Note: the PDK is modified. The flow below ran on ASAP7 with modified .lib files, in which the cells' delays, pin capacitances and power were randomly rescaled. The results are therefore not those of the original ASAP7. The other PDK files (.lef, .gds, wire RC) are unchanged.

<file path="src/rtl/dfe_pkg.sv">
// Shared types and helpers for the PAM decision-feedback equaliser family.
package dfe_pkg;

    typedef enum logic {
        LOAD = 1'b0,
        RUN  = 1'b1
    } dfe_state_t;

    function automatic int acc_width(input int data_w, input int coef_w, input int n_taps);
        return data_w + coef_w + $clog2(n_taps) + 4;
    endfunction

    // Symbol index to signed amplitude: PAM4 {-3,-1,+1,+3}, PAM2 {-1,+1}.
    function automatic logic signed [2:0] pam_level(input int idx, input int pam_levels);
        logic signed [2:0] lvl;
        if (pam_levels == 2) begin
            lvl = (idx == 0) ? -3'sd1 : 3'sd1;
        end else begin
            lvl = 3'(2 * idx - 3);
        end
        return lvl;
    endfunction

endpackage

</file>
<file path="src/rtl/dfe_pam_slicer.sv">
// Combinational PAM slicer: thresholds at 0 and +/-2*c0, ties go to the higher index.
module dfe_pam_slicer #(
    parameter int PAM_LEVELS = 4,
    parameter int ACC_W      = 32
) (
    input  logic signed [ACC_W-1:0]              y,
    input  logic signed [ACC_W-1:0]              c0,
    output logic        [$clog2(PAM_LEVELS)-1:0] sym
);

    if (PAM_LEVELS == 2) begin : g_pam2
        assign sym[0] = ~y[ACC_W-1];
    end else begin : g_pam4
        // One extra bit so 2*c0 and its negation cannot wrap.
        logic signed [ACC_W:0] y_ext;
        logic signed [ACC_W:0] thr;
        assign y_ext = {y[ACC_W-1], y};
        assign thr   = $signed({c0, 1'b0});

        always_comb begin
            sym = 2'd3;
            if (y_ext < -thr) begin
                sym = 2'd0;
            end else if (y_ext < 0) begin
                sym = 2'd1;
            end else if (y_ext < thr) begin
                sym = 2'd2;
            end
        end
    end

endmodule

</file>
<file path="src/rtl/dfe_pam_eq.sv">
// Parametrised PAM2/PAM4 decision-feedback equaliser with tap-load port and
// a stall-free streaming datapath.
module dfe_pam_eq
    import dfe_pkg::*;
#(
    parameter int N_TAPS     = 5,
    parameter int DATA_W     = 8,
    parameter int COEF_W     = 16,
    parameter int PAM_LEVELS = 4,
    parameter int SHIFT_W    = 4
) (
    input  logic                                                clk,
    input  logic                                                rstn,
    input  logic                                                cfg_we,
    input  logic        [$clog2(N_TAPS)-1:0]                    cfg_addr,
    input  logic signed [COEF_W-1:0]                            cfg_coef,
    input  logic        [SHIFT_W-1:0]                           cfg_shift,
    output logic                                                cfg_done,
    output logic                                                cfg_err,
    input  logic                                                flush,
    input  logic                                                in_valid,
    output logic                                                in_ready,
    input  logic signed [DATA_W-1:0]                            in_data,
    output logic                                                out_valid,
    output logic        [$clog2(PAM_LEVELS)-1:0]                out_sym,
    output logic signed [acc_width(DATA_W, COEF_W, N_TAPS)-1:0] out_eq
);

    localparam int ACC_W = acc_width(DATA_W, COEF_W, N_TAPS);
    localparam int SYM_W = $clog2(PAM_LEVELS);
    localparam logic [SYM_W-1:0] SYM_PLUS1 = SYM_W'(PAM_LEVELS / 2);

    if (PAM_LEVELS != 2 && PAM_LEVELS != 4) begin : g_bad_pam
        $error("dfe_pam_eq: PAM_LEVELS must be 2 or 4");
    end

    dfe_state_t state_reg, state_next;
    logic [N_TAPS-1:0]        written_reg, written_next;
    logic signed [COEF_W-1:0] coef_reg [N_TAPS];
    logic [SHIFT_W-1:0]       shift_reg;
    logic                     cfg_err_reg;
    logic                     addr_ok, tap_wr;

    assign addr_ok = 32'(cfg_addr) < N_TAPS;
    assign tap_wr  = cfg_we && addr_ok && (state_reg == LOAD);

    always_comb begin
        written_next = written_reg;
        state_next   = state_reg;
        if (tap_wr) begin
            written_next[cfg_addr] = 1'b1;
        end
        if (state_reg == LOAD && (&written_next)) begin
            state_next = RUN;
        end
    end

    always_ff @(posedge clk or negedge rstn) begin
        if (!rstn) begin
            state_reg   <= LOAD;
            written_reg <= '0;
            shift_reg   <= '0;
            cfg_err_reg <= 1'b0;
            for (int k = 0; k < N_TAPS; k++) begin
                coef_reg[k] <= '0;
            end
        end else begin
            state_reg   <= state_next;
            written_reg <= written_next;
            if (cfg_we && (!addr_ok || state_reg == RUN)) begin
                cfg_err_reg <= 1'b1;
            end
            if (tap_wr) begin
                coef_reg[cfg_addr] <= cfg_coef;
                if (cfg_addr == '0) begin
                    shift_reg <= cfg_shift;
                end
            end
        end
    end

    assign cfg_done = &written_reg;
    assign cfg_err  = cfg_err_reg;
    assign in_ready = (state_reg == RUN);

    // Datapath: x_reg (S1) -> decision + history (S2) -> output register.
    logic                                 v1_reg, v2_reg, out_valid_reg;
    logic signed [ACC_W-1:0]              x_reg, eq2_reg, out_eq_reg;
    logic [SYM_W-1:0]                     sym2_reg, out_sym_reg, s2_sym;
    logic [N_TAPS-1:1][SYM_W-1:0]         hist_reg, hist_eff, hist_shift, hist_next;
    logic signed [ACC_W-1:0]              isi_term [1:N_TAPS-1];
    logic signed [ACC_W-1:0]              isi_sum, y, c0_ext;

    // A flush overrides the history seen by the sample currently in S2.
    assign hist_eff = flush ? {(N_TAPS-1){SYM_PLUS1}} : hist_reg;
    assign c0_ext   = ACC_W'(coef_reg[0]);

    for (genvar gi = 1; gi < N_TAPS; gi++) begin : g_isi
        assign isi_term[gi] = ACC_W'(coef_reg[gi]) *
                              ACC_W'(pam_level(int'(hist_eff[gi]), PAM_LEVELS));
        if (gi == 1) begin : g_first
            assign hist_shift[gi] = s2_sym;
        end else begin : g_rest
            assign hist_shift[gi] = hist_eff[gi-1];
        end
    end

    always_comb begin
        isi_sum = '0;
        for (int k = 1; k < N_TAPS; k++) begin
            isi_sum = isi_sum + isi_term[k];
        end
    end

    assign y         = x_reg - isi_sum;
    assign hist_next = v1_reg ? hist_shift : hist_eff;

    dfe_pam_slicer #(
        .PAM_LEVELS (PAM_LEVELS),
        .ACC_W      (ACC_W)
    ) u_slicer (
        .y   (y),
        .c0  (c0_ext),
        .sym (s2_sym)
    );

    always_ff @(posedge clk or negedge rstn) begin
        if (!rstn) begin
            v1_reg        <= 1'b0;
            x_reg         <= '0;
            hist_reg      <= '0;
            v2_reg        <= 1'b0;
            sym2_reg      <= '0;
            eq2_reg       <= '0;
            out_valid_reg <= 1'b0;
            out_sym_reg   <= '0;
            out_eq_reg    <= '0;
        end else begin
            v1_reg   <= in_valid && in_ready;
            if (in_valid && in_ready) begin
                x_reg <= ACC_W'(in_data) <<< shift_reg;
            end
            hist_reg <= hist_next;
            v2_reg   <= v1_reg;
            if (v1_reg) begin
                sym2_reg <= s2_sym;
                eq2_reg  <= y;
            end
            out_valid_reg <= v2_reg;
            if (v2_reg) begin
                out_sym_reg <= sym2_reg;
                out_eq_reg  <= eq2_reg;
            end
        end
    end

    assign out_valid = out_valid_reg;
    assign out_sym   = out_sym_reg;
    assign out_eq    = out_eq_reg;

endmodule

</file>
<file path="config.mk">
export PLATFORM = asap7
export DESIGN_NAME = dfe_pam_eq
export DESIGN_NICKNAME = d
export VERILOG_FILES = /design/src/rtl/dfe_pkg.sv /design/src/rtl/dfe_pam_slicer.sv /design/src/rtl/dfe_pam_eq.sv
export SDC_FILE = /design/constraint.sdc
export NUM_CORES = 1
export LEC_CHECK = 0
export BUFFER_PORTS_ARGS = -buffer_cell BUFx2_ASAP7_75t_R
export CAP_MARGIN = 0
export CORE_ASPECT_RATIO = 1.25
export CORE_MARGIN = 1
export CORE_UTILIZATION = 55
export CORNER = WC
export CTS_CLUSTER_DIAMETER = 8
export CTS_CLUSTER_SIZE = 8
export DETAILED_ROUTE_END_ITERATION = 8
export PLACE_DENSITY = 0.74
export SLEW_MARGIN = 0
export SYNTH_ARGS = -nofsm -noshare
export SYNTH_HDL_FRONTEND = slang
export SYNTH_SLANG_ARGS = --single-unit
export WC_NLDM_LIB_FILES = /design/modified/asap7sc7p5t_AO_RVT_SS_nldm_211120.lib /design/modified/asap7sc7p5t_INVBUF_RVT_SS_nldm_220122.lib /design/modified/asap7sc7p5t_OA_RVT_SS_nldm_211120.lib /design/modified/asap7sc7p5t_SIMPLE_RVT_SS_nldm_211120.lib /design/modified/asap7sc7p5t_SEQ_RVT_SS_nldm_220123.lib
</file>
<file path="constraint.sdc">
# times in ps, capacitances in fF
create_clock -name clk -period 2590 [get_ports clk]
set_input_delay 129.5 -clock clk [delete_from_list [all_inputs] [get_ports clk]]
set_output_delay 129.5 -clock clk [all_outputs]
set_load 5 [all_outputs]
</file>
<file path="asap7_excerpts/config.mk">
# Excerpt of asap7/config.mk
# The design's config.mk overrides what is set with ?=.
export DONT_USE_CELLS          = *x1p*_ASAP7* *xp*_ASAP7*
export DONT_USE_CELLS          += SDF* ICG*
export IO_PLACER_H             ?= M4
export IO_PLACER_V             ?= M5
export MIN_ROUTING_LAYER       ?= M2
export MIN_CLK_ROUTING_LAYER   ?= M4
export MAX_ROUTING_LAYER       ?= M7
</file>
<file path="asap7_excerpts/tech.lef">
# Excerpt of asap7/lef/asap7_tech_1x_201209.lef
LAYER M1
  TYPE ROUTING ;
  DIRECTION VERTICAL ;
  PITCH 0.036 ;
  WIDTH 0.018 ;
END M1
LAYER M2
  TYPE ROUTING ;
  DIRECTION HORIZONTAL ;
  WIDTH 0.018 ;
  PITCH 0.045 0.036 ;
END M2
LAYER M3
  TYPE ROUTING ;
  DIRECTION VERTICAL ;
  PITCH 0.036 ;
  WIDTH 0.018 ;
END M3
LAYER M4
  TYPE ROUTING ;
  DIRECTION HORIZONTAL ;
  PITCH 0.048 ;
  WIDTH 0.024 ;
END M4
LAYER M5
  TYPE ROUTING ;
  DIRECTION VERTICAL ;
  PITCH 0.048 ;
  WIDTH 0.024 ;
END M5
LAYER M6
  TYPE ROUTING ;
  DIRECTION HORIZONTAL ;
  PITCH 0.064 ;
  WIDTH 0.032 ;
END M6
LAYER M7
  TYPE ROUTING ;
  DIRECTION VERTICAL ;
  PITCH 0.064 ;
  WIDTH 0.032 ;
  TYPE ROUTING ;
  DIRECTION VERTICAL ;
END M7
# Excerpt of asap7/lef/asap7sc7p5t_28_R_1x_220121a.lef
SITE asap7sc7p5t
  CLASS CORE ;
  SIZE 0.054 BY 0.270 ;
END asap7sc7p5t
</file>
<file path="asap7_excerpts/setRC.tcl">
# Excerpt of asap7/setRC.tcl
# Resistance in kohm and capacitance in fF, per um of wire. Final timing uses extracted values instead.
set_layer_rc -layer M2 -resistance 4.62311E-02 -capacitance 1.84542E-01
set_layer_rc -layer M3 -resistance 3.63251E-02 -capacitance 1.53955E-01
set_layer_rc -layer M4 -resistance 2.03083E-02 -capacitance 1.89434E-01
set_layer_rc -layer M5 -resistance 1.93005E-02 -capacitance 1.71593E-01
set_layer_rc -layer M6 -resistance 1.18619E-02 -capacitance 1.76146E-01
set_layer_rc -layer M7 -resistance 1.25311E-02 -capacitance 1.47030E-01
set_wire_rc -signal -resistance 3.23151E-02 -capacitance 1.73323E-01
set_wire_rc -clock -resistance 5.13971E-02 -capacitance 1.44549E-01
</file>
<file path="asap7_excerpts/modified/cells.lib">
/* Modified .lib (not the original ASAP7 values) */
/* An excerpt, not the whole library; the values are the modified ones that the flow read. It holds,
   for a selection of cell families, the type with the most instances after synthesis of run 1. Some
   cells of the worst setup path after layout of run 1 are included. Delay tables are given for some
   arcs of that path, cut to the rows and columns near its slews and loads. Of an arc's conditions,
   only those that set its delay on the path are kept. Further tables are examples, with their first
   few index points only. Units and nominal conditions, the same in each file, are given once. Other
   cells, attributes and tables are omitted. */
/* /design/modified/asap7sc7p5t_AO_RVT_SS_nldm_211120.lib (modified) */
library (asap7sc7p5t_AO_RVT_SS_nldm_211120) {
  delay_model : table_lookup;
  capacitive_load_unit (1,ff);
  leakage_power_unit : "1pW";
  time_unit : "1ps";
  voltage_unit : "1V";
  nom_voltage : 0.63;
  lu_table_template (delay_template_7x7_x1) {
    variable_1 : input_net_transition;
    variable_2 : total_output_net_capacitance;
  }
  cell (AO21x1_ASAP7_75t_R) {
    area : 0.08748;
    leakage_power () {
      value : 1324.32;
    }
    pin (Y) {
      direction : output;
      function : "(A1 * A2) + (B)";
      max_capacitance : 46.08;
    }
    pin (A1) {
      direction : input;
      capacitance : 0.555666;
      rise_capacitance : 0.555666;
      fall_capacitance : 0.547625;
    }
    pin (A2) {
      direction : input;
      capacitance : 0.570512;
      rise_capacitance : 0.570255;
      fall_capacitance : 0.570512;
    }
    pin (B) {
      direction : input;
      capacitance : 0.571472;
      rise_capacitance : 0.567368;
      fall_capacitance : 0.571472;
    }
  }
  cell (AO32x1_ASAP7_75t_R) {
    area : 0.11664;
    pin (Y) {
      direction : output;
      function : "(A1 * A2 * A3) + (B1 * B2)";
      max_capacitance : 46.08;
      timing () {
        related_pin : "A1";
        timing_sense : positive_unate;
        timing_type : combinational;
        when : "(A2 * A3 * B1 * !B2)";
        cell_fall (delay_template_7x7_x1) {
          index_1 ("20, 40, 80");
          index_2 ("0.72, 1.44");
          values ( \
            "28.129, 31.4511", \
            "31.1229, 34.4418", \
            "36.4438, 39.886" \
          );
        }
      }
    }
    pin (A1) {
      direction : input;
      capacitance : 0.504336;
      rise_capacitance : 0.501234;
      fall_capacitance : 0.504336;
    }
    pin (A2) {
      direction : input;
      capacitance : 0.413482;
      rise_capacitance : 0.413482;
      fall_capacitance : 0.410586;
    }
    pin (A3) {
      direction : input;
      capacitance : 0.465646;
      rise_capacitance : 0.465646;
      fall_capacitance : 0.461521;
    }
    pin (B1) {
      direction : input;
      capacitance : 0.448623;
      rise_capacitance : 0.448623;
      fall_capacitance : 0.44837;
    }
    pin (B2) {
      direction : input;
      capacitance : 0.402942;
      rise_capacitance : 0.402942;
      fall_capacitance : 0.398416;
    }
  }
}
/* /design/modified/asap7sc7p5t_INVBUF_RVT_SS_nldm_220122.lib (modified) */
library (asap7sc7p5t_INVBUF_RVT_SS_nldm_211120) {
  lu_table_template (delay_template_7x7_x1) {
    variable_1 : input_net_transition;
    variable_2 : total_output_net_capacitance;
  }
  cell (BUFx2_ASAP7_75t_R) {
    area : 0.0729;
    leakage_power () {
      value : 2545.97;
    }
    pin (Y) {
      direction : output;
      function : "A";
      max_capacitance : 92.16;
      timing () {
        related_pin : "A";
        timing_sense : positive_unate;
        timing_type : combinational;
        cell_fall (delay_template_7x7_x1) {
          index_1 ("5, 10");
          index_2 ("23.04, 46.08, 92.16");
          values ( \
            "72.8604, 122.037, 220.196", \
            "74.3226, 123.518, 221.679" \
          );
        }
      }
    }
    pin (A) {
      direction : input;
      capacitance : 0.74962;
      rise_capacitance : 0.74962;
      fall_capacitance : 0.749435;
    }
  }
  cell (INVx1_ASAP7_75t_R) {
    area : 0.04374;
    leakage_power () {
      value : 657.657;
    }
    pin (Y) {
      direction : output;
      function : "!A";
      max_capacitance : 46.08;
      timing () {
        related_pin : "A";
        timing_sense : negative_unate;
        timing_type : combinational;
        cell_rise (delay_template_7x7_x1) {
          index_1 ("20, 40");
          index_2 ("1.44, 2.88, 5.76");
          values ( \
            "16.4236, 24.0388, 39.1168", \
            "21.9975, 30.2628, 45.3844" \
          );
        }
      }
    }
    pin (A) {
      direction : input;
      capacitance : 0.613492;
      rise_capacitance : 0.613492;
      fall_capacitance : 0.612799;
    }
  }
}
/* /design/modified/asap7sc7p5t_OA_RVT_SS_nldm_211120.lib (modified) */
library (asap7sc7p5t_OA_RVT_SS_nldm_211120) {
  lu_table_template (delay_template_7x7_x1) {
    variable_1 : input_net_transition;
    variable_2 : total_output_net_capacitance;
  }
  cell (OA211x2_ASAP7_75t_R) {
    area : 0.11664;
    pin (Y) {
      direction : output;
      function : "(A1 * B * C) + (A2 * B * C)";
      max_capacitance : 92.16;
      timing () {
        related_pin : "A1";
        timing_sense : positive_unate;
        timing_type : combinational;
        cell_rise (delay_template_7x7_x1) {
          index_1 ("40, 80");
          index_2 ("2.88, 5.76, 11.52");
          values ( \
            "36.2975, 43.4977, 56.3785", \
            "43.5523, 50.7691, 63.6648" \
          );
        }
      }
    }
    pin (A1) {
      direction : input;
      capacitance : 0.660676;
      rise_capacitance : 0.657079;
      fall_capacitance : 0.660676;
    }
    pin (A2) {
      direction : input;
      capacitance : 0.702848;
      rise_capacitance : 0.702848;
      fall_capacitance : 0.702191;
    }
    pin (B) {
      direction : input;
      capacitance : 0.532815;
      rise_capacitance : 0.532815;
      fall_capacitance : 0.525505;
    }
    pin (C) {
      direction : input;
      capacitance : 0.547728;
      rise_capacitance : 0.547728;
      fall_capacitance : 0.537673;
    }
  }
  cell (OA21x2_ASAP7_75t_R) {
    area : 0.10206;
    leakage_power () {
      value : 2520.64;
    }
    pin (Y) {
      direction : output;
      function : "(A1 * B) + (A2 * B)";
      max_capacitance : 92.16;
    }
    pin (A1) {
      direction : input;
      capacitance : 0.748987;
      rise_capacitance : 0.742163;
      fall_capacitance : 0.748987;
    }
    pin (A2) {
      direction : input;
      capacitance : 0.792669;
      rise_capacitance : 0.792669;
      fall_capacitance : 0.791532;
    }
    pin (B) {
      direction : input;
      capacitance : 0.776148;
      rise_capacitance : 0.776148;
      fall_capacitance : 0.767299;
    }
  }
}
/* /design/modified/asap7sc7p5t_SIMPLE_RVT_SS_nldm_211120.lib (modified) */
library (asap7sc7p5t_SIMPLE_RVT_SS_nldm_211120) {
  lu_table_template (delay_template_7x7_x1) {
    variable_1 : input_net_transition;
    variable_2 : total_output_net_capacitance;
  }
  power_lut_template (power_template_7x7_x1) {
    variable_1 : input_transition_time;
    variable_2 : total_output_net_capacitance;
  }
  cell (AND3x1_ASAP7_75t_R) {
    area : 0.08748;
    leakage_power () {
      value : 2276.78;
    }
    pin (Y) {
      direction : output;
      function : "(A * B * C)";
      max_capacitance : 46.08;
      timing () {
        related_pin : "B";
        timing_sense : positive_unate;
        timing_type : combinational;
        cell_rise (delay_template_7x7_x1) {
          index_1 ("160, 320");
          index_2 ("1.44, 2.88");
          values ( \
            "35.7404, 41.3887", \
            "44.8771, 50.8074" \
          );
        }
      }
    }
    pin (A) {
      direction : input;
      capacitance : 0.696808;
      rise_capacitance : 0.694748;
      fall_capacitance : 0.696808;
    }
    pin (B) {
      direction : input;
      capacitance : 0.649139;
      rise_capacitance : 0.649139;
      fall_capacitance : 0.63752;
    }
    pin (C) {
      direction : input;
      capacitance : 0.648136;
      rise_capacitance : 0.648136;
      fall_capacitance : 0.634271;
    }
  }
  cell (FAx1_ASAP7_75t_R) {
    area : 0.20412;
    leakage_power () {
      value : 3190.22;
    }
    pin (CON) {
      direction : output;
      function : "(!A * !B) + (!A * !CI) + (!B * !CI)";
      max_capacitance : 46.08;
      internal_power () {
        related_pin : "CI";
        when : "(!A * B)";
        rise_power (power_template_7x7_x1) {
          index_1 ("5, 10, 20");
          index_2 ("0.72, 1.44");
          values ( \
            "0.116462, 0.116877", \
            "0.115752, 0.116468", \
            "0.113949, 0.114841" \
          );
        }
      }
    }
    pin (SN) {
      direction : output;
      function : "(A * B * !CI) + (A * !B * CI) + (!A * B * CI) + (!A * !B * !CI)";
      max_capacitance : 46.08;
      timing () {
        related_pin : "CI";
        timing_sense : positive_unate;
        timing_type : combinational;
        when : "(!A * B)";
        cell_fall (delay_template_7x7_x1) {
          index_1 ("20, 40");
          index_2 ("0.72, 1.44, 2.88");
          values ( \
            "43.4245, 59.3782, 90.8683", \
            "47.4414, 63.2953, 95.0069" \
          );
        }
      }
      timing () {
        related_pin : "CI";
        timing_sense : non_unate;
        timing_type : combinational;
        cell_fall (delay_template_7x7_x1) {
          index_1 ("20, 40, 80");
          index_2 ("0.72, 1.44, 2.88");
          values ( \
            "43.4245, 59.3782, 90.8683", \
            "47.4414, 63.2953, 95.0069", \
            "55.443, 72.121, 104.309" \
          );
        }
      }
    }
    pin (A) {
      direction : input;
      capacitance : 2.35399;
      rise_capacitance : 2.35399;
      fall_capacitance : 2.34937;
    }
    pin (B) {
      direction : input;
      capacitance : 2.57568;
      rise_capacitance : 2.57425;
      fall_capacitance : 2.57568;
    }
    pin (CI) {
      direction : input;
      capacitance : 1.95454;
      rise_capacitance : 1.9481;
      fall_capacitance : 1.95454;
    }
  }
  cell (NAND2x1_ASAP7_75t_R) {
    area : 0.08748;
    leakage_power () {
      value : 928.109;
    }
    pin (Y) {
      direction : output;
      function : "(!A) + (!B)";
      max_capacitance : 46.08;
      timing () {
        related_pin : "A";
        timing_sense : negative_unate;
        timing_type : combinational;
        cell_rise (delay_template_7x7_x1) {
          index_1 ("40, 80");
          index_2 ("0.72, 1.44, 2.88, 5.76");
          values ( \
            "14.6055, 17.5732, 22.7434, 32.5905", \
            "19.7204, 23.7707, 30.4146, 40.8713" \
          );
        }
      }
    }
    pin (A) {
      direction : input;
      capacitance : 1.35035;
      rise_capacitance : 1.35035;
      fall_capacitance : 1.30293;
    }
    pin (B) {
      direction : input;
      capacitance : 1.34969;
      rise_capacitance : 1.34955;
      fall_capacitance : 1.34969;
    }
  }
  cell (NOR2x1_ASAP7_75t_R) {
    area : 0.08748;
    leakage_power () {
      value : 1528.36;
    }
    pin (Y) {
      direction : output;
      function : "(!A * !B)";
      max_capacitance : 46.08;
      timing () {
        related_pin : "A";
        timing_sense : negative_unate;
        timing_type : combinational;
        cell_rise (delay_template_7x7_x1) {
          index_1 ("5, 10");
          index_2 ("0.72, 1.44");
          values ( \
            "7.66959, 10.2271", \
            "8.56724, 11.1438" \
          );
        }
      }
    }
    pin (A) {
      direction : input;
      capacitance : 1.13765;
      rise_capacitance : 1.10484;
      fall_capacitance : 1.13765;
    }
    pin (B) {
      direction : input;
      capacitance : 1.15634;
      rise_capacitance : 1.15634;
      fall_capacitance : 1.15426;
    }
  }
  cell (OR3x1_ASAP7_75t_R) {
    area : 0.08748;
    leakage_power () {
      value : 1550.24;
    }
    pin (Y) {
      direction : output;
      function : "(A) + (B) + (C)";
      max_capacitance : 46.08;
      timing () {
        related_pin : "C";
        timing_sense : positive_unate;
        timing_type : combinational;
        cell_fall (delay_template_7x7_x1) {
          index_1 ("40, 80");
          index_2 ("0.72, 1.44, 2.88");
          values ( \
            "39.9692, 44.3807, 51.5788", \
            "44.6893, 49.2734, 56.6466" \
          );
        }
      }
    }
    pin (A) {
      direction : input;
      capacitance : 0.587622;
      rise_capacitance : 0.587622;
      fall_capacitance : 0.58683;
    }
    pin (B) {
      direction : input;
      capacitance : 0.546666;
      rise_capacitance : 0.539611;
      fall_capacitance : 0.546666;
    }
    pin (C) {
      direction : input;
      capacitance : 0.547224;
      rise_capacitance : 0.537664;
      fall_capacitance : 0.547224;
    }
  }
  cell (TIEHIx1_ASAP7_75t_R) {
    area : 0.04374;
    leakage_power () {
      value : 0.880246;
    }
    pin (H) {
      direction : output;
      function : "1";
    }
  }
  cell (XNOR2x2_ASAP7_75t_R) {
    area : 0.16038;
    leakage_power () {
      value : 4657.54;
    }
    pin (Y) {
      direction : output;
      function : "(A * B) + (!A * !B)";
      max_capacitance : 92.16;
      timing () {
        related_pin : "A";
        timing_sense : positive_unate;
        timing_type : combinational;
        when : "B";
        cell_rise (delay_template_7x7_x1) {
          index_1 ("5, 10, 20");
          index_2 ("1.44, 2.88, 5.76");
          values ( \
            "25.4585, 30.1568, 38.2748", \
            "26.515, 31.215, 39.3338", \
            "28.5974, 33.2888, 41.4101" \
          );
        }
      }
      internal_power () {
        related_pin : "B";
        when : "!A";
        rise_power (power_template_7x7_x1) {
          index_1 ("5, 10");
          index_2 ("1.44, 2.88");
          values ( \
            "0.227725, 0.230974", \
            "0.225641, 0.228822" \
          );
        }
      }
    }
    pin (A) {
      direction : input;
      capacitance : 1.38035;
      rise_capacitance : 1.37911;
      fall_capacitance : 1.38035;
    }
    pin (B) {
      direction : input;
      capacitance : 1.31395;
      rise_capacitance : 1.31395;
      fall_capacitance : 1.18368;
    }
  }
}
/* /design/modified/asap7sc7p5t_SEQ_RVT_SS_nldm_220123.lib (modified) */
library (asap7sc7p5t_SEQ_RVT_SS_nldm_220123) {
  lu_table_template (delay_template_7x7) {
    variable_1 : input_net_transition;
    variable_2 : total_output_net_capacitance;
  }
  power_lut_template (passive_power_template_7x1) {
    variable_1 : input_transition_time;
  }
  cell (DFFASRHQNx1_ASAP7_75t_R) {
    area : 0.37908;
    leakage_power () {
      value : 3203.51;
    }
    pin (QN) {
      direction : output;
      function : "IQN";
      max_capacitance : 46.08;
      timing () {
        related_pin : "CLK";
        timing_sense : non_unate;
        timing_type : rising_edge;
        cell_rise (delay_template_7x7) {
          index_1 ("5, 10");
          index_2 ("0.72, 1.44");
          values ( \
            "55.0501, 60.9856", \
            "56.3948, 62.341" \
          );
        }
      }
    }
    pin (CLK) {
      direction : input;
      capacitance : 0.512099;
      rise_capacitance : 0.512099;
      fall_capacitance : 0.511407;
      internal_power () {
        when : "(!D * !RESETN * !SETN * !QN)";
        rise_power (passive_power_template_7x1) {
          index_1 ("5, 10, 20");
          values ( \
            "0.169814, 0.168557, 0.166565" \
          );
        }
      }
    }
    pin (D) {
      direction : input;
      capacitance : 0.622817;
      rise_capacitance : 0.622817;
      fall_capacitance : 0.615598;
    }
    pin (RESETN) {
      direction : input;
      capacitance : 0.830749;
      rise_capacitance : 0.830749;
      fall_capacitance : 0.827258;
    }
    pin (SETN) {
      direction : input;
      capacitance : 1.21116;
      rise_capacitance : 1.21116;
      fall_capacitance : 1.21056;
    }
    ff (IQN,IQNN) {
      clear : "!SETN";
      clocked_on : "CLK";
      next_state : "!D";
      preset : "!RESETN";
    }
  }
}
</file>
The following results are with the modified .lib, not the original.
* Use of the excerpt's cells after synthesis of run 1 *
instances and area
  cell type                      count  total area (sq um)
  INVx1                          325    14.216
  FAx1                           184    37.558
  DFFASRHQNx1                    177    67.097
  NAND2x1                        160    13.997
  AO21x1                         123    10.760
  OA21x2                         116    11.839
  AND3x1                         96     8.398
  XNOR2x2                        89     14.274
  BUFx2                          85     6.196
  OR3x1                          79     6.911
  NOR2x1                         63     5.511
  OA211x2                        22     2.566
  AO32x1                         7      0.816
  TIEHIx1                        1      0.044
  types not in the excerpt (25)  283    34.278
  all cells                      1810   234.461

* Worst setup path after layout of run 1, arc by arc *
With extracted wires. A load is pins plus wire; the timer also models wire resistance, so a delay can differ from the table's value at that load.

launch
  path type = input to register
  input arrival = 129.5 ps

arc by arc
  cell type      timing arc  edges         input wire delay (ps)  slew at the input (ps)  load capacitance (fF)  cell delay (ps)
  BUFx2          A -> Y      fall -> fall  0.2                    0.5                     31.07                  80.3
  INVx2          A -> Y      fall -> rise  16.0                   164.5                   12.32                  80.9
  BUFx2          A -> Y      rise -> rise  0.6                    102.9                   30.31                  122.0
  AND3x1         B -> Y      rise -> rise  13.3                   212.6                   2.72                   43.8
  FAx1           B -> CON    rise -> fall  0.2                    27.4                    2.46                   32.6
  FAx1           CON -> SN   fall -> rise  0.0                    47.9                    0.81                   22.0
  INVx1          A -> Y      rise -> fall  0.1                    44.4                    2.11                   23.3
  FAx1           CI -> SN    fall -> fall  0.2                    26.3                    2.57                   84.7
  OR3x1          A -> Y      fall -> fall  0.3                    90.9                    3.85                   64.2
  NAND2x1        A -> Y      fall -> rise  0.3                    42.1                    2.04                   20.0
  FAx1           CI -> SN    rise -> fall  0.1                    23.8                    0.70                   43.7
  INVx1          A -> Y      fall -> rise  0.0                    33.8                    2.65                   27.0
  (+4 left out)  --          --            --                     --                      --                     --
  FAx1           B -> CON    fall -> rise  0.6                    143.1                   2.21                   64.8
  INVx1          A -> Y      rise -> fall  0.1                    83.8                    1.32                   25.7
  MAJx2          C -> Y      fall -> fall  0.1                    27.3                    1.87                   35.3
  AOI211x1       A2 -> Y     fall -> rise  0.2                    19.1                    4.47                   37.3
  OA211x2        A1 -> Y     rise -> rise  1.0                    70.5                    3.03                   42.1
  AO21x2         A2 -> Y     rise -> rise  0.1                    22.8                    2.36                   24.7
  AOI211x1       A1 -> Y     rise -> fall  0.2                    16.2                    2.82                   26.6
  OR3x1          C -> Y      fall -> fall  0.4                    44.5                    1.37                   44.4
  OR4x1          D -> Y      fall -> fall  0.1                    20.5                    1.45                   52.9
  OR4x1          D -> Y      fall -> fall  0.1                    24.1                    0.57                   47.2
  AO32x1         B1 -> Y     fall -> fall  0.0                    16.3                    3.05                   38.3
  AO32x1         A1 -> Y     fall -> fall  0.3                    27.0                    0.73                   29.2

end of the path
  data arrival time = 1534.2 ps
  required time = 2688.5 ps
  setup slack = 1154.3 ps

The following results are with the modified .lib, not the original.
==> impl_metrics.yaml, run 1 <==
cts:
  cts_tree: "done"
  cts_resized: 0
  clock_latency_ps: 128
  cts_root_buf: "BUFx8"
  cts_setup_buffers: 0
  clock_path_buffers: 2
  cts.sinks: 177
  cts_buffers: 17
  clkTransAtPathRegs_ps: 21
  hold_buffers: 0
  htreeDepth: 4
sta:
  worstMarginPinSlew_ps: 311
  slew_headroom: 0.0266
  final.setup.tns_ps: 0
  skew_ps: 17.0
  fmax_ghz: 0.697
  drv_slew: 0
  period_needed_ps: 1436
  min_period_over_period: 0.554
  final-hold-violation-count: 0
  setup_viol: 0
  grt_setup_unrepaired: "no"
final_layout:
  nNetsFinal: 2219
  layout.area.seq_um2: 67.1
  diodes: 0
  largest_reg_flops: 64
  multi_input_area_um2: 146
  drive_gt1_frac: 0.263
  area_growth_pct: 8.86
  nFillCells: 2191
critical_path:
  arrival_ps: 1534
  crit_fanout: 41
  startpoint_type: "primary input"
  worstPathRequired_ps: 2688
  critPathKind: "in2reg"
  crit_path_end_kind: "flop"
logic_synthesis:
  syn-cell-area_um2: 234
  synth.avg_cell_area_um2: 0.130
  netlist.area_leader.share: 0.286
  syn_inst: 1810
  yosys.area.top_type: "DFFASRHQNx1"
  synthTopCellsByArea: "DFFASRHQNx1 29%, FAx1 16%, XNOR2x2 6.1%, INVx1 6.1%, NAND2x1 6.0%"
  ys_seq_area_frac: 0.286
  synth_ff_type: "DFFASRHQNx1"
  synth_commonest_cells: "325 x INVx1, 184 x FAx1, 177 x DFFASRHQNx1"
  synthArstFlopShare: 1.00
  synth.distinct_cells: 39
  synth_most_common_cell: "INVx1"
  ys_ff_latch: 177
  yosys_warnings: 1
route:
  wl_m3_mm: 2.71
  drc_errors: 0
  routedWlPerCell_um: 2.25
  postRouteAntennaNets: 0
  via_per_inst: 7.23
  first_pass_iters: 4
  wl_m4_um: 568
  totalWireLength_mm: 4.92
  drtIter0Drc: 496
  drt-m2-wl_mm: 1.53
  vias: 15771
grt:
  grt-ovfl-total: 0
  grt-busiest-layer: "M2"
  use_m2: 0.266
  grt_pass1_wl_mm: 7.85
  grt_use_total: 0.120
  grt_util_m3: 0.265
  grt_max_degree: 89
  grt_use_m4: 0.0290
  grt_pass1_vias: 14787
floorplan:
  fp.dieArea_um2: 513
  fp.dieW_um: 20.5
  rows: 85
  ios: 73
  core_area_um2: 423
  start_util: 0.555
  fp.dieH_um: 25.1
status:
  outcome: "finished clean"
placed_design:
  place_congestion: 0.601
  io_buffers: 72
  hpwl_mm: 4.01
flow_run:
  cap_viol_max_count: 0
min_path:
  hold_class: "in2reg"
## routing by layer
layer,share of wire,up-vias
M1,-,5559
M2,0.31,9094
M3,0.55,1028
M4,0.12,90
M5,0.022,0
M6,0,0
M7,0,-
## layout make-up
type,instances,share of cell area
clock buffer,20,0.0234
tap,170,0.0194
inverter,325,0.0558
multi-input combinational,1218,0.574
sequential,177,0.263
tie,177,0.0303
timing repair buffer,83,0.0244
clock inverter,12,0.0102
## metrics by stage
stage / utilization / instances / hold WS (ps) / worst slack, ps / instance area [um2]
finish: 0.604 / 2182 / 30.5 / 1154 / 255
global route: 0.604 / 2182 / 26.5 / 1116 / 255
CTS: 0.604 / 2182 / 28.2 / 1173 / 255
detailed placement: 0.584 / 2150 / 58.6 / 1064 / 247
global placement: 0.584 / 2150 / 57.7 / 1071 / 247
floorplan: - / 1986 / 55.9 / 1280 / 242
## critical path: stages
cell	delay [ps]
BUFx2	80
INVx2	81
BUFx2	122
AND3x1	44
FAx1	55
INVx1	23
FAx1	85
OR3x1	64
NAND2x1	20
FAx1	44
INVx1	27
FAx1	42
INVx1	25
FAx1	189
FAx1	65
INVx1	26
MAJx2	35
AOI211x1	37
OA211x2	42
AO21x2	25
AOI211x1	27
OR3x1	44
OR4x1	53
OR4x1	47
AO32x1	38
AO32x1	29
## cells by family after synthesis
| logic type | share of synthesized area |
|---|---|
| compound gates | 0.153 |
| xor+xnor | 0.0981 |
| fa+ha+maj | 0.172 |
| buf+inv | 0.0893 |
| flops | 0.286 |
| other cells | 0.000187 |
| simple gates | 0.201 |
## worst paths after layout
kind | slack (ps) | start | cells past startpoint | to
setup / recovery | 1154 | flush | 26 | hist_reg[0]$_DFF_PN0_
hold / removal | 30 | cfg_shift[1] | 2 | shift_reg[1]$_DFFE_PN0P_
setup reg to reg | 1318 | hist_reg[6]$_DFF_PN0_ | 24 | hist_reg[0]$_DFF_PN0_
hold reg to reg | 59 | written_reg[2]$_DFF_PN0_ | 1 | written_reg[2]$_DFF_PN0_
max in group asynchronous | 2224 | rstn | 3 | x_reg[19]$_DFFE_PN0P_
min in group asynchronous | 33 | rstn | 1 | out_eq[10]$_DFFE_PN0P_
## placed cells by master (no fill, tap or decap), types with 3 or more instances in the layout
| master | instances |
|---|---|
| INVx1 | 323 |
| FAx1 | 184 |
| DFFASRHQNx1 | 177 |
| TIEHIx1 | 177 |
| NAND2x1 | 160 |
| AO21x1 | 123 |
| OA21x2 | 116 |
| AND3x1 | 96 |
| XNOR2x2 | 89 |
| OR3x1 | 79 |
| BUFx2 | 79 |
| NOR2x1 | 63 |
| AND2x2 | 52 |
| XOR2x2 | 50 |
| OR2x2 | 49 |
| OA211x2 | 22 |
| MAJx2 | 21 |
| OAI21x1 | 18 |
| BUFx16f | 16 |
| AOI21x1 | 13 |
| AO221x1 | 12 |
| AND4x1 | 11 |
| OR4x1 | 8 |
| OAI22x1 | 7 |
| AO32x1 | 7 |
| OR5x1 | 5 |
| OA22x2 | 5 |
| XNOR2x1 | 4 |
| AOI211x1 | 4 |
| AO22x1 | 4 |
| NAND3x1 | 4 |
| INVx2 | 3 |
| AND5x1 | 3 |
| INVx4 | 3 |
| CKINVDCx5p33 | 3 |
Power of run 1 is not shown: default switching activity piles up to over one toggle a cycle in this logic, so the estimate is an artifact.
==> run 2, diff against run 1 <==
==> constraint.sdc (replaced) <==
# times in ps, capacitances in fF
create_clock -name clk -period 1460 [get_ports clk]
set_input_delay 73 -clock clk [delete_from_list [all_inputs] [get_ports clk]]
set_output_delay 73 -clock clk [all_outputs]
set_load 5 [all_outputs]
The following results are with the modified .lib, not the original.
==> run 2 against run 1 <==
Compared with the run above: sequential cell count stayed put; utilization rose by 0.28 points; worst hold slack got worse by 28 ps; cell count rose by 1.3%; critical endpoint unchanged; highest routed layer unchanged.
==> impl_metrics.yaml, run 2 (synthesized netlist as in run 1, its figures left out) <==
cts:
  cts_resized: 0
  cts_buffers: 17
  cts.sinks: 177
  cts_root_buf: "BUFx8"
  clock_path_buffers: 2
  clock_latency_ps: 124
  cts_tree: "done"
  clkTransAtPathRegs_ps: 19
  cts_setup_buffers: 0
  htreeDepth: 4
route:
  drtIter0Drc: 404
  totalWireLength_mm: 4.96
  vias: 15859
  drt-m2-wl_mm: 1.57
  routedWlPerCell_um: 2.24
  postRouteAntennaNets: 0
  wl_m3_mm: 2.72
  first_pass_iters: 4
  drc_errors: 0
  top_layer: "M5"
  wl_m4_um: 562
  via_per_inst: 7.17
min_path:
  hold_class: "in2async"
floorplan:
  core_area_um2: 423
  fp.dieW_um: 20.5
  rows: 85
  fp.dieArea_um2: 513
  start_util: 0.555
  fp.dieH_um: 25.1
  ios: 73
critical_path:
  arrival_ps: 1381
  worstRegToRegCells: 24
  crit_path_end_kind: "flop"
  startpoint_type: "flop"
  critPathKind: "reg2reg"
  worstPathRequired_ps: 1568
  crit_fanout: 15
grt:
  grt-ovfl-total: 0
  grt_use_total: 0.121
  grt_pass1_wl_mm: 7.83
  grt_max_degree: 95
  grt_pass1_vias: 15125
placed_design:
  placedCellCount: 2152
  hpwl_mm: 4.04
  place_congestion: 0.608
  io_buffers: 72
sta:
  setup_viol: 0
  period_needed_ps: 1273
  worstMarginPinSlew_ps: 284
  drv_slew: 0
  slew_headroom: 0.113
  final.setup.tns_ps: 0
  min_period_over_period: 0.872
  final-hold-violation-count: 0
  grt_setup_unrepaired: "no"
  fmax_ghz: 0.786
  skew_ps: 12.1
final_layout:
  stdcell_count: 2211
  area_growth_pct: 9.36
  nFillCells: 2241
  nNetsFinal: 2249
  drive_gt1_frac: 0.273
  diodes: 0
  multi_input_area_um2: 146
  layout.cells.most_common_list: "324 x INVx1, 184 x FAx1, 177 x DFFASRHQNx1, 177 x TIEHIx1, 160 x NAND2x1"
  layout.area.seq_um2: 67.1
  layout_commonest_cell: "INVx1"
  largest_reg_flops: 64
status:
  outcome: "finished clean"
flow_run:
  cap_viol_max_count: 0
run 2: layout make-up:
class | instances | area share
Clock buffer | 21 | 0.0234
Clock inverter | 10 | 0.00597
Inverter | 325 | 0.0556
Multi-Input combinational cell | 1218 | 0.571
Sequential cell | 177 | 0.262
Tap cell | 170 | 0.0193
Tie cell | 177 | 0.0302
Timing Repair Buffer | 113 | 0.0330
run 2: worst paths after layout:
kind / startpoint / end / slack, ps
worst max-delay path: hist_reg[6]$_DFF_PN0_ / hist_reg[0]$_DFF_PN0_ / 187
min in group clk: in_data[0] / x_reg[0]$_DFFE_PN0P_ / 8
worst min-delay path: rstn / out_eq[12]$_DFFE_PN0P_ / 3
max in group asynchronous: rstn / c0_ext[15]$_DFFE_PN0P_ / 1201
worst max register to register: hist_reg[6]$_DFF_PN0_ / hist_reg[0]$_DFF_PN0_ / 187
worst min register to register: written_reg[1]$_DFF_PN0_ / written_reg[1]$_DFF_PN0_ / 60
run 2: stage by stage:
| step | util | hold WS [ps] | cell area, um2 | setup WS, ps |
|---|---|---|---|---|
| floorplan | - | 52.4 | 242 | 207 |
| global placement | 0.584 | 57.4 | 247 | 114 |
| detailed placement | 0.584 | 59.0 | 247 | 97.2 |
| CTS | 0.607 | 0.421 | 256 | 193 |
| global route | 0.607 | 2.41 | 256 | 145 |
| finish | 0.607 | 2.65 | 256 | 187 |
run 2: layer usage:
layer	track usage	up-vias
M1	-	5622
M3	0.266	1021
M6	0	0
M5	0.0280	0
M4	0.0308	74
M2	0.263	9142
M7	0	-
run 2: worst max-delay path, stage by stage, from the launching register on:
cell and delay, ps:
DFFASRHQNx1 120, OR2x2 60, NOR2x1 16, FAx1 65, INVx1 25, FAx1 83, OR3x1 63, NAND2x1 20
FAx1 44, INVx1 27, FAx1 42, INVx1 26, FAx1 193, FAx1 66, INVx1 26, MAJx2 35
AOI211x1 35, OA211x2 41, AO21x2 25, AOI211x1 29, OR3x1 46, OR4x1 53, OR4x1 47, AO32x1 37
AO32x1 30
run 2: what timing repair did:
| action | in CTS | in global routing |
|---|---|---|
| hold buffers | 28 | 0 |
| hold endpoints to repair | 114 | 0 |
| setup endpoints to repair | 0 | 0 |
Power of run 2 is left out for the same reason.
==> run 3, diff against run 2 <==
--- a/config.mk
+++ b/config.mk
@@ -14,7 +14,7 @@
 export CTS_CLUSTER_DIAMETER = 8
 export CTS_CLUSTER_SIZE = 8
 export DETAILED_ROUTE_END_ITERATION = 8
-export PLACE_DENSITY = 0.74
+export PLACE_DENSITY = 0.77
 export SLEW_MARGIN = 0
 export SYNTH_ARGS = -nofsm -noshare
 export SYNTH_HDL_FRONTEND = slang
==> constraint.sdc (replaced) <==
# times in ps, capacitances in fF
create_clock -name clk -period 1040 [get_ports clk]
set_input_delay 52 -clock clk [delete_from_list [all_inputs] [get_ports clk]]
set_output_delay 52 -clock clk [all_outputs]
set_load 5 [all_outputs]
The following results are with the modified .lib, not the original.
==> run 3 against run 2 <==
Compared with the run above: the flow now finishes with violations (negative setup slack); first-iteration DRC count fell by 14%; cell count grew 12%; via count grew 6.1%; critical path depth is the same.
==> impl_metrics.yaml, run 3 (synthesized netlist as in run 1, its figures left out) <==
status:
  outcome: "finished with violations"
  violations: "negative setup slack"
sta:
  fmax_ghz: 0.898
  worst_slack_ps: -73.2
  grt_setup_unrepaired: "yes"
  drv_slew: 0
  final.setup.tns_ps: -277
  slew_headroom: 0.189
  period_needed_ps: 1113
  worstMarginPinSlew_ps: 260
  min_period_over_period: 1.07
  skew_ps: 10.0
  final-hold-violation-count: 0
  setup_viol: 4
critical_path:
  timing.rr.start: "hist_reg[6]$_DFF_PN0_"
  crit_family: "adder cells"
  arrival_ps: 1221
  cp_cell_sequence: "BUFx3, OR3x1, FAx1, INVx1, FAx1, FAx1, FAx1, INVx1, FAx1, INVx1, FAx1, BUFx3, XOR2x2, BUFx3, NAND2x1, OAI21x1, AND3x1, OR3x1, XOR2x2, OR3x1, OR4x1, OR4x1, AO32x1, AO32x1"
  cp_slowest_stage_delay_ps: 96
  crit_path_end_kind: "flop"
  r2r_slack_ps: -73
  worstPathRequired_ps: 1148
  reg2reg_to: "sym2_reg[0]$_DFFE_PN0P_"
  cpMaxStageDelayCell: "FAx1"
  crit_buf_inv: 6
  worstRegToRegCells: 24
  cp_common_cell: "FAx1"
  crit_fanout: 8
  critPathKind: "reg2reg"
  startpoint_type: "flop"
final_layout:
  drive_gt1_frac: 0.357
  largest_reg_flops: 64
  stdcell_count: 2472
  area_growth_pct: 18.6
  layout_commonest_cell: "INVx1"
  nNetsFinal: 2510
  layout.cells.most_common_list: "322 x INVx1, 310 x BUFx2, 184 x FAx1"
  diodes: 0
floorplan:
  fp.dieW_um: 20.5
  start_util: 0.555
  fp.dieArea_um2: 513
  ios: 73
  rows: 85
  core_area_um2: 423
  fp.dieH_um: 25.1
cts:
  cts_root_buf: "BUFx8"
  cts.sinks: 177
  clock_latency_ps: 121
  htreeDepth: 4
  clock_path_buffers: 2
  cts_tree: "done"
  cts_buffers: 17
  clkTransAtPathRegs_ps: 21
placed_design:
  hpwl_mm: 4.23
  place_congestion: 0.608
  placedCellCount: 2371
  io_buffers: 72
route:
  drc_errors: 0
  first_pass_iters: 4
  postRouteAntennaNets: 0
  drtIter0Drc: 347
  totalWireLength_mm: 5.13
  vias: 16828
  via_per_inst: 6.81
  routedWlPerCell_um: 2.07
grt:
  grt-ovfl-total: 0
  grt_use_total: 0.126
  grt_pass1_wl_mm: 8.22
  grt_pass1_vias: 16464
  grt_max_degree: 71
min_path:
  hold_class: "in2async"
flow_run:
  cap_viol_max_count: 0
## run 3: changes by cell type in the layout (fill, tap and decap cells not counted), moves of 2 or more
cell,before,now
CKINVDCx6p67,1,3
INVx1,324,322
INVx4,5,3
BUFx2,108,310
BUFx6f,3,19
BUFx3,2,42
## run 3: worst max path at each step
stage	from	end	cells past startpoint
6_report	hist_reg[6]$_DFF_PN0_	sym2_reg[0]$_DFFE_PN0P_	24
5_1_grt	hist_reg[7]$_DFF_PN0_	sym2_reg[0]$_DFFE_PN0P_	23
4_1_cts	hist_reg[6]$_DFF_PN0_	sym2_reg[0]$_DFFE_PN0P_	24
3_5_place_dp	flush	hist_reg[0]$_DFF_PN0_	25
3_3_place_gp	flush	sym2_reg[0]$_DFFE_PN0P_	25
2_1_floorplan	flush	hist_reg[0]$_DFF_PN0_	24
## run 3: cell type report
type	count	area (um2)
inverter	325	14.3
multi-input combinational	1218	146
tie	177	7.74
fill	2188	144
clock inverter	10	2.16
tap	170	4.96
timing repair buffer	374	29.5
clock buffer	21	6.12
sequential	177	67.1
## run 3: metrics by stage
stage / util / instance area (um2) / hold slack, ps / worst slack (ps)
2_1_floorplan: - / 243 / 31.4 / -122
3_3_place_gp: 0.626 / 264 / 57.9 / -98.7
3_5_place_dp: 0.626 / 264 / 59.4 / -109
6_report: 0.658 / 278 / 12.0 / -73.2
4_1_cts: 0.658 / 278 / 2.97 / -72.6
5_1_grt: 0.658 / 278 / 8.00 / -112
## run 3: layer usage
metal | up-vias | track usage | wire [um]
M7 | - | 0 | 1
M1 | 6141 | - | -
M6 | 2 | 0 | 0
M2 | 9538 | 0.270 | 1550
M3 | 1049 | 0.282 | 2850
M4 | 96 | 0.0228 | 564
M5 | 2 | 0.0345 | 164
## run 3: repair_timing
item | CTS | global route
pin swaps | 26 | 22
hold buffers | 63 | 0
setup buffers | 5 | 4
setup endpoints to repair | 4 | 6
hold endpoints to repair | 182 | 0
## run 3: tightest hold or removal path, delay by kind of cell
kind / cells / cell delay (ps)
buffers and inverters: 4 / 96
Power of run 3 is left out for the same reason.
